[config.mk]
export PLATFORM = ihp-sg13g2
export DESIGN_NAME = hazard_control_mc
export DESIGN_NICKNAME = d
export VERILOG_FILES = /design/src/rtl/hazard_pkg.sv /design/src/rtl/hazard_md_seq.sv /design/src/rtl/hazard_control_mc.sv
export SDC_FILE = /design/constraint.sdc
export NUM_CORES = 1
export LEC_CHECK = 0
export ABC_AREA = 1
export BUFFER_PORTS_ARGS = -buffer_cell sg13g2_buf_2
export CORE_MARGIN = 20
export CORE_UTILIZATION = 30
export CTS_CLUSTER_SIZE = 6
export DETAILED_ROUTE_END_ITERATION = 8
export PLACE_DENSITY = 0.7
export SETUP_SLACK_MARGIN = 0.2
export SYNTH_ARGS = -nofsm -noshare
export SYNTH_HDL_FRONTEND = slang
export SYNTH_SLANG_ARGS = --single-unit
[constraint.sdc]
create_clock -name clk -period 0.8 [get_ports clk]
set_clock_uncertainty 0.1 [all_clocks]
set_input_delay 0.16 -clock clk [delete_from_list [all_inputs] [get_ports clk]]
set_output_delay 0.16 -clock clk [all_outputs]
set_load 0.01 [all_outputs]
[src/rtl/hazard_pkg.sv]
// Shared types and forwarding-select encodings for the hazard controller.
package hazard_pkg;

   typedef enum logic [1:0] {
      MD_IDLE,
      MD_BUSY,
      MD_DONE
   } md_state_t;

   localparam logic [1:0] FWD_RF  = 2'b00;
   localparam logic [1:0] FWD_WB  = 2'b01;
   localparam logic [1:0] FWD_MEM = 2'b10;

endpackage

[src/rtl/hazard_md_seq.sv]
// Multi-cycle execute sequencer: holds E for MD_LATENCY cycles, then pulses mdDone.
//  state   | meaning
//  MD_IDLE | no multi-cycle op in E; a start stalls immediately and loads the timer
//  MD_BUSY | op in progress; stall until the down-counter reaches zero
//  MD_DONE | result valid for one cycle; op leaves E next cycle
module hazard_md_seq
   import hazard_pkg::*;
#(
   parameter int MD_LATENCY = 4
) (
   input  logic clk,
   input  logic reset,
   input  logic mdStart,
   output logic mdStall,
   output logic mdDone
);

   localparam int CW = ($clog2(MD_LATENCY) < 1) ? 1 : $clog2(MD_LATENCY);
   // The IDLE start cycle is the first stall cycle, so the timer covers the rest.
   localparam logic [CW-1:0] LOAD_VAL = CW'(MD_LATENCY - 2);

   md_state_t state, stateNext;
   logic [CW-1:0] cnt, cntNext;

   always_ff @(posedge clk or posedge reset) begin
      if (reset) begin
         state <= MD_IDLE;
         cnt   <= '0;
      end else begin
         state <= stateNext;
         cnt   <= cntNext;
      end
   end

   always_comb begin
      stateNext = state;
      cntNext   = cnt;
      mdStall   = 1'b0;
      mdDone    = 1'b0;
      case (state)
         MD_IDLE: begin
            if (mdStart) begin
               mdStall   = 1'b1;
               cntNext   = LOAD_VAL;
               stateNext = MD_BUSY;
            end
         end
         MD_BUSY: begin
            mdStall = 1'b1;
            if (cnt == '0) begin
               stateNext = MD_DONE;
            end else begin
               cntNext = cnt - CW'(1);
            end
         end
         MD_DONE: begin
            mdDone    = 1'b1;
            stateNext = MD_IDLE;
         end
         default: begin
            stateNext = MD_IDLE;
         end
      endcase
   end

endmodule

[src/rtl/hazard_control_mc.sv]
// Pipeline hazard/forwarding controller with multi-cycle execute support.
// HAZARD_PERF_CNT_EN enables saturating stall/flush performance counters.
module hazard_control_mc
   import hazard_pkg::*;
#(
   parameter int REG_AW     = 5,
   parameter int NUM_SRC    = 2,
   parameter int MD_LATENCY = 4,
   parameter int CNT_W      = 32
) (
   input  logic                      clk,
   input  logic                      reset,
   input  logic [NUM_SRC*REG_AW-1:0] RsD,
   input  logic [NUM_SRC*REG_AW-1:0] RsE,
   input  logic [REG_AW-1:0]         RdE,
   input  logic                      ResultSrcE0,
   input  logic                      MdStartE,
   input  logic                      PCSrcE,
   input  logic [REG_AW-1:0]         RdM,
   input  logic                      RegWriteM,
   input  logic [REG_AW-1:0]         RdW,
   input  logic                      RegWriteW,
   output logic                      StallF,
   output logic                      StallD,
   output logic                      StallE,
   output logic                      FlushD,
   output logic                      FlushE,
   output logic                      FlushM,
   output logic [2*NUM_SRC-1:0]      ForwardE,
   output logic                      MdBusy,
   output logic                      MdDone,
   output logic [CNT_W-1:0]          StallCnt,
   output logic [CNT_W-1:0]          FlushCnt
);

   logic mdStall;
   logic lwStall;
   logic brFlush;
   logic [NUM_SRC-1:0] lwHit;

   hazard_md_seq #(
      .MD_LATENCY(MD_LATENCY)
   ) uMdSeq (
      .clk     (clk),
      .reset   (reset),
      .mdStart (MdStartE),
      .mdStall (mdStall),
      .mdDone  (MdDone)
   );

   for (genvar gi = 0; gi < NUM_SRC; gi++) begin : gSrc
      logic [REG_AW-1:0] rsD;
      logic [REG_AW-1:0] rsE;
      logic [1:0]        fwdSel;

      assign rsD = RsD[gi*REG_AW +: REG_AW];
      assign rsE = RsE[gi*REG_AW +: REG_AW];
      assign lwHit[gi] = (rsD == RdE) && (rsD != '0);

      // M is the younger producer, so it wins over W.
      always_comb begin
         fwdSel = FWD_RF;
         if ((rsE == RdM) && RegWriteM && (rsE != '0)) begin
            fwdSel = FWD_MEM;
         end else if ((rsE == RdW) && RegWriteW && (rsE != '0)) begin
            fwdSel = FWD_WB;
         end
      end

      assign ForwardE[2*gi +: 2] = fwdSel;
   end

   assign lwStall = ResultSrcE0 && (|lwHit);
   assign brFlush = PCSrcE && !mdStall;

   assign StallF = lwStall || mdStall;
   assign StallD = StallF;
   assign StallE = mdStall;
   assign FlushD = brFlush;
   assign FlushE = (lwStall && !mdStall) || brFlush;
   assign FlushM = mdStall;
   assign MdBusy = mdStall;

`ifdef HAZARD_PERF_CNT_EN
   logic [CNT_W-1:0] stallCntQ;
   logic [CNT_W-1:0] flushCntQ;

   always_ff @(posedge clk or posedge reset) begin
      if (reset) begin
         stallCntQ <= '0;
         flushCntQ <= '0;
      end else begin
         if (StallF && (stallCntQ != '1)) stallCntQ <= stallCntQ + CNT_W'(1);
         if (brFlush && (flushCntQ != '1)) flushCntQ <= flushCntQ + CNT_W'(1);
      end
   end

   assign StallCnt = stallCntQ;
   assign FlushCnt = flushCntQ;
`else
   assign StallCnt = '0;
   assign FlushCnt = '0;
`endif

endmodule

* Word-level counts from Yosys, hierarchy flattened
Index checks and enable logic that the tools add are counted.
** Cells by class
- Add/sub/neg operators :: 1
- Equal/unequal tests :: 11
- Muxes and demuxes :: 13
- Reductions and logical operators :: 26
** Operators with widths (count)
- 5-bit equality test :: 6
- 5-bit nonzero test :: 4
- 1-bit logical AND :: 13
- 2-bit two-way mux :: 6
- 2-bit case mux with 2 select lines :: 2
- 2-bit logical NOT :: 2
- 1-bit two-way mux :: 4
- 2-bit inequality test (second input constant) :: 2
- 3-bit AND reduction :: 1
- 2-bit by 1-bit equality test with 1-bit output (second input constant) :: 1
- 2-bit equality test (second input constant) :: 1
- 1-bit logical OR :: 2
- 2-bit by 1-bit inequality test with 1-bit output (second input constant) :: 1
- 1-bit case mux with 2 select lines :: 1
- 2-bit AND reduction :: 1
- 2-bit nonzero test :: 1
- 2-bit OR reduction :: 1
- 2-bit by 1-bit subtractor with 2-bit output (second input constant) :: 1
- 1-bit logical NOT :: 1
** Word-level totals
- Flip-flop bits (word level) :: 4
- Input port bits :: 42
- Output and inout bits :: 76
- Word-level logic and storage cells :: 53

* Depth between registers and ports, before layout
Gate-level depths: netlist of the first run.
- Depth in word-level cells :: 6
- Depth in mapped cells :: 9
- Mapped depth without buffers :: 8

* Modules after synthesis
From an unflattened synthesis of the first run, not the netlist that was laid out.
** Unflattened totals
- Cell total of the unflattened synthesis :: 187
- Area total of the unflattened synthesis :: 1759.8 µm²
** Modules (own cells, without submodules)
- hazard_control_mc :: times used 1, cells an instance 162, area an instance 1387.9 µm², seq. area each 0.0 µm²
- hazard_md_seq :: times used 1, cells an instance 25, area an instance 372.0 µm², seq. area each 196.0 µm²

* Least setup slack after synthesis of the first run
OpenSTA, ideal clock, no wires.
- Path type :: input port to output port
- Start :: input RdE[4]
- End :: output StallF
- Arrival :: 0.662 ns
- Required time :: 0.540 ns
- Slack :: -0.122 ns
- Cell stages on the path :: 8
- Path buffers :: 1
- Cell sequence :: xnor2_1 nand2_1 nor2b_2 nand3_1 nand2_1 nand2_1 nand2_1 buf_1
** On the way
- Word-level cells in the longest chain between the ends :: 5
- Elaborated cells between the ends (all ways) :: 7
- Classes of those cells :: 2 x eq/ne; 5 x reduce/logical
** RTL lines
- start: declaration :: RTL line hazard_control_mc.sv:15 : input logic [REG_AW-1:0] RdE,
- 5-bit equality test :: RTL line hazard_control_mc.sv:58 : assign lwHit[gi] = (rsD == RdE) && (rsD != '0);
- 1-bit logical AND :: RTL line hazard_control_mc.sv:58
- 2-bit OR reduction (*) :: RTL line hazard_control_mc.sv:73 : assign lwStall = ResultSrcE0 && (|lwHit);
- 1-bit logical AND (*) :: RTL line hazard_control_mc.sv:73
- 1-bit logical OR (*) :: RTL line hazard_control_mc.sv:76 : assign StallF = lwStall || mdStall;
- end: declaration :: RTL line hazard_control_mc.sv:23 : output logic StallF,
Every way passes the cells marked *; elsewhere a longest branch is shown, timed or not.

* Worst setup path in the final report of the first run
- Start :: register uMdSeq.state[0]
- End :: output StallD
** On the way
- Word-level cells in the longest chain between the ends :: 3
- Elaborated cells between the ends (all ways) :: 4
- Classes of those cells :: 1 x eq/ne; 1 x mux; 2 x reduce/logical
** RTL lines
- start: declaration :: RTL line hazard_md_seq.sv:22 : md_state_t state, stateNext;
- start signal: assignment :: RTL line hazard_md_seq.sv:30 : state <= stateNext;
- 2-bit by 1-bit equality test with 1-bit output or 2-bit logical NOT (tied branches) :: RTL line hazard_md_seq.sv:40 : case (state)
- 1-bit case mux with 2 select lines (*) :: RTL line hazard_md_seq.sv:40
- 1-bit logical OR (*) :: RTL line hazard_control_mc.sv:76
- end: declaration :: RTL line hazard_control_mc.sv:24 : output logic StallD,
Marked as above.

==> flow_summary.yaml, run 1 <==
outcome:
  run_status: "complete, but fails checks"
  violations: "negative setup slack"
critical_path:
  slowest_stage: "dfrbpq_2"
  start_kind: "flip-flop"
  end_kind: "primary output"
  path_common_cell: "nor2_2"
  setup.worst_path.start: "uMdSeq.state[0]$_DFFE_PP0P_"
  crit_buf_inv: 3
  worstPathCellList: "inv_2 > nor2_2 > nor2_2 > buf_1 > nand2_2 > buf_2"
  r2r-start: "uMdSeq.state[0]$_DFFE_PP0P_"
  required_ns: 0.54
  path_class: "flip-flop to primary output"
  max_stage_delay_ns: 0.20
  cp_top_family: "buffers and inverters"
  crit_fanout: 4
  arrival_ns: 0.78
drt:
  drc: 0
  firstDrtPassIters: 4
  vias_per_cell: 4.02
  first_iter_violations: 42
  vias: 1077
  wl_um: 5830
  avgRoutedWirePerCell_um: 21.7
  final_antenna_net_count: 0
timing:
  max_freq_mhz: 966
  worstMarginPinSlew_ns: 0.162
  setup_slack_ns: -0.236
  period_share: 1.29
  finalCriticalPeriod_ns: 1.04
  rsz0062_at_grt: "true"
  drv_fanout: 0
  finalSetupTns_ns: -2.87
  whs_ns: 0.176
  hold_viol_final: 0
  slew_viol_final: 0
  maxSlewHeadroom: 0.935
  setup_viol: 16
power_and_ir_drop:
  p_clk_frac: 0.104
  power_leakage_nw: 176
  p_sw_mw: 0.706
  swShare: 0.354
  internal_power_mw: 1.29
  p_seq_frac: 0.236
  p_per_area_mw_per_mm2: 675
  power.share.combinational: 0.661
  vdd_drop_max_v: 0.00776
clock_network:
  holdBufCountCts: 0
  cts_sinks: 4
  cts_inserted_buffers: 3
  root_buffer: "buf_4"
  clkSlewWorstSetupHoldPaths_ns: 0.03
  insertion_delay_ns: 0.16
  clk_path_buf_depth: 2
  cts_tree: "done"
  ctsHtreeMaxLevel: 1
floorplan:
  fp.dieW_um: 115
  fp-row-count: 19
  core_mm2: 0.00538
  fp.dieH_um: 115
  boundaryPins: 118
  start_util: 0.315
  taps: 0
  dieArea_mm2: 0.0133
synthesis:
  yosysTopAreaCell: "buf_1"
  ys_seq_elements: 4
  netlist.area_leader.share: 0.287
  syn-instance-count: 183
  synthTopCellsByArea: "buf_1 29%, xnor2_1 12%, dfrbpq_1 12%"
  synth.yosys.seq_area_share: 0.116
  avgSynthCellArea_um2: 9.26
  yosysWarningCount: 1
  ys_types: 21
  syn-cell-area_mm2: 0.00169
worst_hold_path:
  hp-class: "input port to asynchronous set/reset pin"
global_routing:
  first_global_vias: 1126
  grt_antenna_before_repair: 0
  grt_pass1_wl_um: 7910
  track_usage: 0.0562
  overflow: 0
  grt_max_degree: 5
place:
  numPortBuffers: 53
  hpwlAfterDp_um: 4870
  gp_congestion: 0.560
run:
  maxCapViolations: 0
cells_and_area:
  syn_to_final_growth_pct: 74.5
  layout-drive-gt1-share: 0.354
  n_antenna_cell: 0
  num-nets-final: 311
final timing paths:
| check | end | slack (ns) | cells after the start |
|---|---|---|---|
| max | StallD | -0.24 | 6 |
| min | uMdSeq.cnt[0]$_DFFE_PP0P_ | 0.18 | 2 |
| max reg2reg | uMdSeq.cnt[0]$_DFFE_PP0P_ | -0.18 | 7 |
| min reg2reg | uMdSeq.state[1]$_DFFE_PP0P_ | 0.20 | 1 |
| max in group asynchronous | uMdSeq.state[1]$_DFFE_PP0P_ | 0.40 | 2 |
| min in group clk | uMdSeq.state[1]$_DFFE_PP0P_ | 0.20 | 1 |
worst reg2reg max path: stages (launching register included):
cell	delay [ns]
dfrbpq_2	0.20
nor3_2	0.11
buf_1	0.09
buf_1	0.08
buf_2	0.08
nand2b_2	0.08
nand3_1	0.07
o21ai_1	0.05
power groups by stage:
stage	Combinational (mW)	Sequential, mW	Clock [mW]
after floorplan	0.553	0.457	0
after global placement	0.797	0.464	0
after detailed placement	0.802	0.464	0
after CTS	1.17	0.467	0.212
after global routing	1.43	0.479	0.227
final	1.32	0.470	0.207
cell families after synthesis:
group                  after synthesis  share of synthesized area
buffers and inverters               90                      0.361
AND/OR/NAND/NOR                     57                      0.292
AO/OA/AOI/OAI                       14                     0.0813
XOR/XNOR                            17                      0.146
flip-flops                           4                      0.116
other                                1                    0.00428
state kept, by name, indices dropped and copies added, names as in the netlist:
register,cells
uMdSeq.cnt,2
uMdSeq.state,2
cell type report:
type / count / area [um^2]
clock buffer: 4 / 50.8
fill: 314 / 2420
tie: 64 / 464
timing repair buffer: 85 / 1100
multi-input combinational: 88 / 967
inverter: 23 / 180
sequential: 4 / 200
metrics by stage:
stage                      util  worst slack (ns)  cell area (um^2)  power, mW  instances
after floorplan               -            -0.103              2230       1.01        246
after global routing      0.550            -0.314              2960       2.13        268
final                     0.550            -0.236              2960       2.00        268
after detailed placement  0.437            -0.260              2350       1.27        250
after CTS                 0.528            -0.224              2840       1.85        265
after global placement    0.437            -0.256              2350       1.26        250
cell usage in the layout, fill, tap and decap left out, types with 4 or more instances in the layout:
cell and count:
nand2_1 15, inv_1 15, buf_8 13, tielo 64
buf_1 26, nand3_1 6, xnor2_1 14, nor3_2 6
nor2_2 4, nand2b_1 4, nor2_1 4, buf_16 5
nand4_1 5, nand2_2 8, o21ai_1 6, a21oi_1 4
buf_2 42
what timing repair did:
action	CTS	global route
setup buffers	11	3
gates resized for setup	37	11
pin swaps	18	11
endpoints found under the setup margin	16	16
cell usage after synthesis:
| cell | instances |
|---|---|
| a21oi_1 | 4 |
| a221oi_1 | 1 |
| a22oi_1 | 3 |
| buf_1 | 67 |
| dfrbpq_1 | 4 |
| inv_1 | 23 |
| nand2_1 | 23 |
| nand2b_1 | 4 |
| nand2b_2 | 1 |
| nand3_1 | 6 |
| nand4_1 | 5 |
| nor2_1 | 8 |
| nor2b_1 | 1 |
| nor2b_2 | 1 |
| nor3_1 | 5 |
| nor3_2 | 2 |
| nor4_1 | 1 |
| o21ai_1 | 6 |
| tielo | 1 |
| xnor2_1 | 14 |
| xor2_1 | 3 |
per-layer routing:
| metal | part of all wire | up-vias | wire length (um) | global-route usage |
|---|---|---|---|---|
| Metal5 | 0 | - | 0 | 0 |
| Metal2 | 0.57 | 456 | 3350 | 0.149 |
| Metal4 | 0.0060 | 0 | 35 | 0 |
| Metal3 | 0.42 | 6 | 2450 | 0.0840 |
| Metal1 | - | 615 | - | - |
No activity file was read; power rests on OpenSTA's default activity.
==> run 2: changes to the inputs <==
--- a/config.mk
+++ b/config.mk
@@ -8,10 +8,10 @@
 export ABC_AREA = 1
 export BUFFER_PORTS_ARGS = -buffer_cell sg13g2_buf_2
 export CORE_MARGIN = 20
-export CORE_UTILIZATION = 30
+export CORE_UTILIZATION = 34
 export CTS_CLUSTER_SIZE = 6
 export DETAILED_ROUTE_END_ITERATION = 8
-export PLACE_DENSITY = 0.7
+export PLACE_DENSITY = 0.78
 export SETUP_SLACK_MARGIN = 0.2
 export SYNTH_ARGS = -nofsm -noshare
 export SYNTH_HDL_FRONTEND = slang
==> run 2 against run 1 <==
Against the previous run: register-to-register slack better by 0.07 ns; the run still ends with negative setup slack unresolved; highest routed layer unchanged; final cell count down 2.6%; wire length up 15%; fmax down 12%; die area down 7.8%; clock power down 8%; non-clock buffer count down 6; largest cell class unchanged; via count up 7.2%.
==> flow_summary.yaml, run 2 (synthesis gave the netlist of run 1 again) <==
place:
  numPortBuffers: 53
  dp_cells: 251
  hpwlAfterDp_um: 5220
  pre_cts_ws_ns: -0.256
  post_dp_cell_area_mm2: 0.00237
  gp_congestion: 0.596
cells_and_area:
  seq_area_um2: 200
  layout_commonest_cell: "tielo"
  multi_input_area_um2: 982
  design_area_mm2: 0.00293
  n_antenna_cell: 0
  post-route-util: 0.651
  nFillCells: 227
  fin_cells: 261
  layout-drive-gt1-share: 0.360
  syn_to_final_growth_pct: 73.1
  num-nets-final: 305
  layout_common_cells: "64 x tielo, 39 x buf_2, 22 x buf_1"
  top_regs: "uMdSeq.cnt x2, uMdSeq.state x2"
outcome:
  run_status: "complete, but fails checks"
  violations: "negative setup slack"
global_routing:
  grt_antenna_before_repair: 0
  track_usage: 0.0700
  use_metal2: 0.193
  overflow: 0
  grt_max_degree: 5
  grt_pass1_wl_um: 9140
  grt.busiest_layer: "Metal2"
  first_global_vias: 1163
  globalRoutemetal4Util: 0
  grt_util_metal3: 0.0993
critical_path:
  crit_fanout: 2
  end_kind: "primary output"
  rr_worst_depth: 5
  r2r-start: "uMdSeq.state[0]$_DFFE_PP0P_"
  rr_endpoint: "uMdSeq.cnt[0]$_DFFE_PP0P_"
  start_kind: "input port"
  path_class: "input port to primary output"
  required_ns: 0.54
  r2r_setup_slack_ns: -0.11
  setup.worst_path.start: "RdE[3]"
  arrival_ns: 0.91
drt:
  dr_wl_metal3_um: 2770
  final_antenna_net_count: 0
  avgRoutedWirePerCell_um: 25.8
  vias: 1155
  first_iter_violations: 97
  vias_per_cell: 4.43
  drc: 0
  firstDrtPassIters: 4
  wl_um: 6730
  wl_metal4_um: 101
  wl_metal2_um: 3860
power_and_ir_drop:
  power.share.combinational: 0.647
  internal_power_mw: 1.19
  p_clk_frac: 0.100
  p_seq_frac: 0.253
  p_per_area_mw_per_mm2: 649
  vdd_drop_max_v: 0.00262
  total_power_mw: 1.90
  p_sw_mw: 0.716
  swShare: 0.376
  power_leakage_nw: 126
worst_hold_path:
  hp-class: "input port to asynchronous set/reset pin"
timing:
  setup_viol: 13
  maxSlewHeadroom: 0.943
  finalSetupTns_ns: -3.21
  period_share: 1.47
  hold_viol_final: 0
  finalCriticalPeriod_ns: 1.17
  worstMarginPinSlew_ns: 0.143
  max_freq_mhz: 853
  drv_fanout: 0
  rsz0062_at_grt: "true"
  slew_viol_final: 0
  whs_ns: 0.173
  setup_slack_ns: -0.373
clock_network:
  root_buffer: "buf_4"
  holdBufCountCts: 0
  insertion_delay_ns: 0.15
  clkSlewWorstSetupHoldPaths_ns: 0.03
  ctsHtreeMaxLevel: 1
  clk_path_buf_depth: 2
  cts_tree: "done"
  cts_inserted_buffers: 3
  cts_sinks: 4
floorplan:
  fp.dieW_um: 111
  fp-row-count: 17
  core_mm2: 0.00450
  fp.dieH_um: 111
  start_util: 0.376
  boundaryPins: 118
  taps: 0
  dieArea_mm2: 0.0122
run:
  maxCapViolations: 0
## run 2: worst max-delay path by stage
stage / endpoint / slack, ns
detailed placement: FlushE / -0.26
CTS: FlushE / -0.26
floorplan: StallF / -0.10
global route: FlushE / -0.43
global placement: FlushE / -0.25
finish: FlushE / -0.37
## run 2: what timing repair did
action | CTS | global route
gates resized for setup | 26 | 20
setup buffers | 3 | 4
cloned | 0 | 0
pin swaps | 20 | 16
endpoints found under the setup margin | 16 | 16
endpoints found under the hold margin | 0 | 0
## run 2: critical path, cell delays in order
cell and delay, ns:
buf_2 0.07, xnor2_1 0.09, nand2_2 0.08, nor2b_2 0.05, nand3_1 0.10, nand2_2 0.07, nand3_1 0.10, nand2_1 0.08
buf_2 0.10
## run 2: layer usage
layer	up-vias	share of wire
Metal1	599	-
Metal2	538	0.57
Metal3	18	0.41
Metal4	0	0.015
Metal5	-	0
## run 2: cell type report
type / instances / share of cell area
repair buffers: 79 / 0.361
multi-input cells: 88 / 0.335
tie cells: 64 / 0.158
flip-flops and latches: 4 / 0.0680
inverters: 23 / 0.0631
clock buffers: 3 / 0.0148
## run 2: power groups by stage
stage | Sequential, mW | Clock [mW] | Combinational (mW)
6_report | 0.481 | 0.191 | 1.23
3_5_place_dp | 0.472 | 0 | 0.807
5_1_grt | 0.485 | 0.206 | 1.31
4_1_cts | 0.473 | 0.197 | 0.914
2_1_floorplan | 0.457 | 0 | 0.553
3_3_place_gp | 0.469 | 0 | 0.794
==> run 3: changes to the inputs <==
--- a/config.mk
+++ b/config.mk
@@ -5,10 +5,9 @@
 export SDC_FILE = /design/constraint.sdc
 export NUM_CORES = 1
 export LEC_CHECK = 0
-export ABC_AREA = 1
 export BUFFER_PORTS_ARGS = -buffer_cell sg13g2_buf_2
 export CORE_MARGIN = 20
-export CORE_UTILIZATION = 34
+export CORE_UTILIZATION = 33
 export CTS_CLUSTER_SIZE = 6
 export DETAILED_ROUTE_END_ITERATION = 8
 export PLACE_DENSITY = 0.78
==> run 3 against run 2 <==
Against the previous run: the flow still finishes with violations (negative setup slack); power is 8.1% lower; fmax is 3.4% higher; core utilization is 0.77 points lower; area after synthesis is 6.4% lower; register-to-register slack worse by 0.05 ns; sequential share of layout area is 0.11 points higher; setup slack better by 0.038 ns; critical path type unchanged; largest cell class unchanged.
==> flow_summary.yaml, run 3 <==
cells_and_area:
  multi_input_area_um2: 931
  seq_area_um2: 198
  design_area_mm2: 0.00286
  n_antenna_cell: 0
  layout_common_cells: "64 x tielo, 38 x buf_2, 19 x buf_1"
  layout-drive-gt1-share: 0.375
  syn_to_final_growth_pct: 80.3
  num-nets-final: 267
  layout_commonest_cell: "tielo"
  nFillCells: 232
  top_regs: "uMdSeq.cnt x2, uMdSeq.state x2"
global_routing:
  overflow: 0
  grt.busiest_layer: "Metal2"
  first_global_vias: 1000
  grt_max_degree: 6
  grt_antenna_before_repair: 0
  globalRoutemetal4Util: 0
  grt_pass1_wl_um: 8340
  use_metal2: 0.195
  grt_util_metal3: 0.0842
  track_usage: 0.0661
critical_path:
  r2r-start: "uMdSeq.state[0]$_DFFE_PP0P_"
  r2r_setup_slack_ns: -0.16
  end_kind: "primary output"
  arrival_ns: 0.87
  required_ns: 0.54
  crit_path_end: "StallF"
  path_class: "input port to primary output"
  rr_endpoint: "uMdSeq.cnt[0]$_DFFE_PP0P_"
  setup.worst_path.start: "RsD[2]"
  max_stage_delay_ns: 0.16
  crit_fanout: 2
  slowest_stage: "nor4_2"
  worstPathCellList: "buf_16 > xor2_1 > nor4_2 > a22oi_1 > o21ai_1 > buf_2"
  rr_worst_depth: 7
  start_kind: "input port"
timing:
  hold_viol_final: 0
  drv_fanout: 0
  setup_viol: 15
  slew_viol_final: 0
  max_freq_mhz: 881
  worstMarginPinSlew_ns: 0.165
  setup_slack_ns: -0.335
  finalSetupTns_ns: -3.35
  maxSlewHeadroom: 0.934
  period_share: 1.42
  finalCriticalPeriod_ns: 1.13
  rsz0062_at_grt: "true"
floorplan:
  fp.dieW_um: 109
  fp-row-count: 17
  core_mm2: 0.00444
  start_util: 0.357
  boundaryPins: 118
  taps: 0
  fp.dieH_um: 109
  dieArea_mm2: 0.0120
clock_network:
  cts_inserted_buffers: 3
  holdBufCountCts: 0
  cts_sinks: 4
  insertion_delay_ns: 0.14
  clk_path_buf_depth: 2
  ctsHtreeMaxLevel: 1
  clkSlewWorstSetupHoldPaths_ns: 0.04
  cts_tree: "done"
  root_buffer: "buf_2"
place:
  pre_cts_ws_ns: -0.325
  hpwlAfterDp_um: 4830
  gp_congestion: 0.583
  numPortBuffers: 53
  post_dp_cell_area_mm2: 0.00218
drt:
  firstDrtPassIters: 4
  wl_metal4_um: 104
  dr_wl_metal3_um: 2210
  wl_metal2_um: 4040
  wl_um: 6350
  vias: 975
  avgRoutedWirePerCell_um: 28.4
  drc: 0
  final_antenna_net_count: 0
  first_iter_violations: 46
  vias_per_cell: 4.35
power_and_ir_drop:
  power_leakage_nw: 126
  total_power_mw: 1.75
  p_per_area_mw_per_mm2: 612
  vdd_drop_max_v: 0.00291
synthesis:
  ys_top_cells_by_count: "67 x buf_1, 16 x xnor2_1, 12 x xor2_1, 8 x nand2_1, 8 x o21ai_1"
  synthFlopType: "dfrbpq_1"
  synth.yosys.seq_area_share: 0.124
  ys_seq_elements: 4
  yosysMostFrequentCell: "buf_1"
  avgSynthCellArea_um2: 10.9
  syn-cell-area_mm2: 0.00159
  netlist.area_leader.share: 0.307
  yosysWarningCount: 1
  ys_types: 18
  syn-instance-count: 146
  yosysTopAreaCell: "buf_1"
  synthTopCellsByArea: "buf_1 31%, xnor2_1 15%, dfrbpq_1 12%"
worst_hold_path:
  hp-class: "input port to asynchronous set/reset pin"
outcome:
  run_status: "complete, but fails checks"
  violations: "negative setup slack"
run:
  maxCapViolations: 0
-- run 3: cell count changes in the layout (fill, tap and decap cells not counted), sizes merged, moves of 3 or more --
cell,change
nand2b,-4
nor2,-5
nand2,-15
inv,-18
nor3,-6
nand3,-6
nor4,+9
xor2,+9
a21oi,-3
-- run 3: final cells by class --
cell class	instances	area share
Multi-Input combinational cell	69	0.326
Timing Repair Buffer	78	0.416
Tie cell	64	0.162
Sequential cell	4	0.0692
Inverter	5	0.0146
Clock buffer	4	0.0121
-- run 3: cell families after synthesis --
group / Yosys count / share of synthesized area
buffers and inverters: 72 / 0.324
xor gates and xnor gates: 28 / 0.256
AOI/OAI and AO/OA: 10 / 0.0583
DFF: 4 / 0.124
and+or+nand+nor: 31 / 0.233
other: 1 / 0.00458
-- run 3: per-stage QoR --
step           instances  hold WS [ns]   util
4_1_cts              221         0.202  0.591
2_1_floorplan        209         0.150      -
5_1_grt              224         0.212  0.644
3_5_place_dp         214         0.203  0.490
3_3_place_gp         214         0.197  0.490
6_report             224         0.203  0.644
-- run 3: repair_timing --
item | CTS | global route
endpoints found under the hold margin | 0 | 0
pin swaps | 13 | 9
setup endpoints to repair | 16 | 16
setup buffers | 3 | 3
gates resized for setup | 35 | 16
-- run 3: report_power, final --
group | switching (mW) | internal (mW)
Sequential | 0.0556 | 0.396
Clock | 0.0595 | 0.0873
Combinational | 0.495 | 0.655
-- run 3: how the worst min path moves through the flow --
stage                                           start                          end  slack (ns)  depth (start not counted)
final                                           reset    uMdSeq.cnt[1]$_DFFE_PP0P_        0.20                          2
after global routing                            reset    uMdSeq.cnt[1]$_DFFE_PP0P_        0.21                          2
after CTS                                       reset    uMdSeq.cnt[1]$_DFFE_PP0P_        0.20                          2
after detailed placement    uMdSeq.cnt[0]$_DFFE_PP0P_    uMdSeq.cnt[0]$_DFFE_PP0P_        0.20                          2
after global placement      uMdSeq.cnt[0]$_DFFE_PP0P_    uMdSeq.cnt[0]$_DFFE_PP0P_        0.20                          2
after floorplan           uMdSeq.state[1]$_DFFE_PP0P_  uMdSeq.state[1]$_DFFE_PP0P_        0.15                          1
-- run 3: metal layers --
layer | share of wire | up-vias
Metal2 | 0.64 | 448
Metal5 | 0 | -
Metal1 | - | 502
Metal4 | 0.016 | 0
Metal3 | 0.35 | 25
-- run 3: critical path: cells and delay by family --
family	cells	cell delay, ns
compound gates	2	0.28
buf+inv	2	0.18
xor+xnor	1	0.11
simple gates	1	0.16
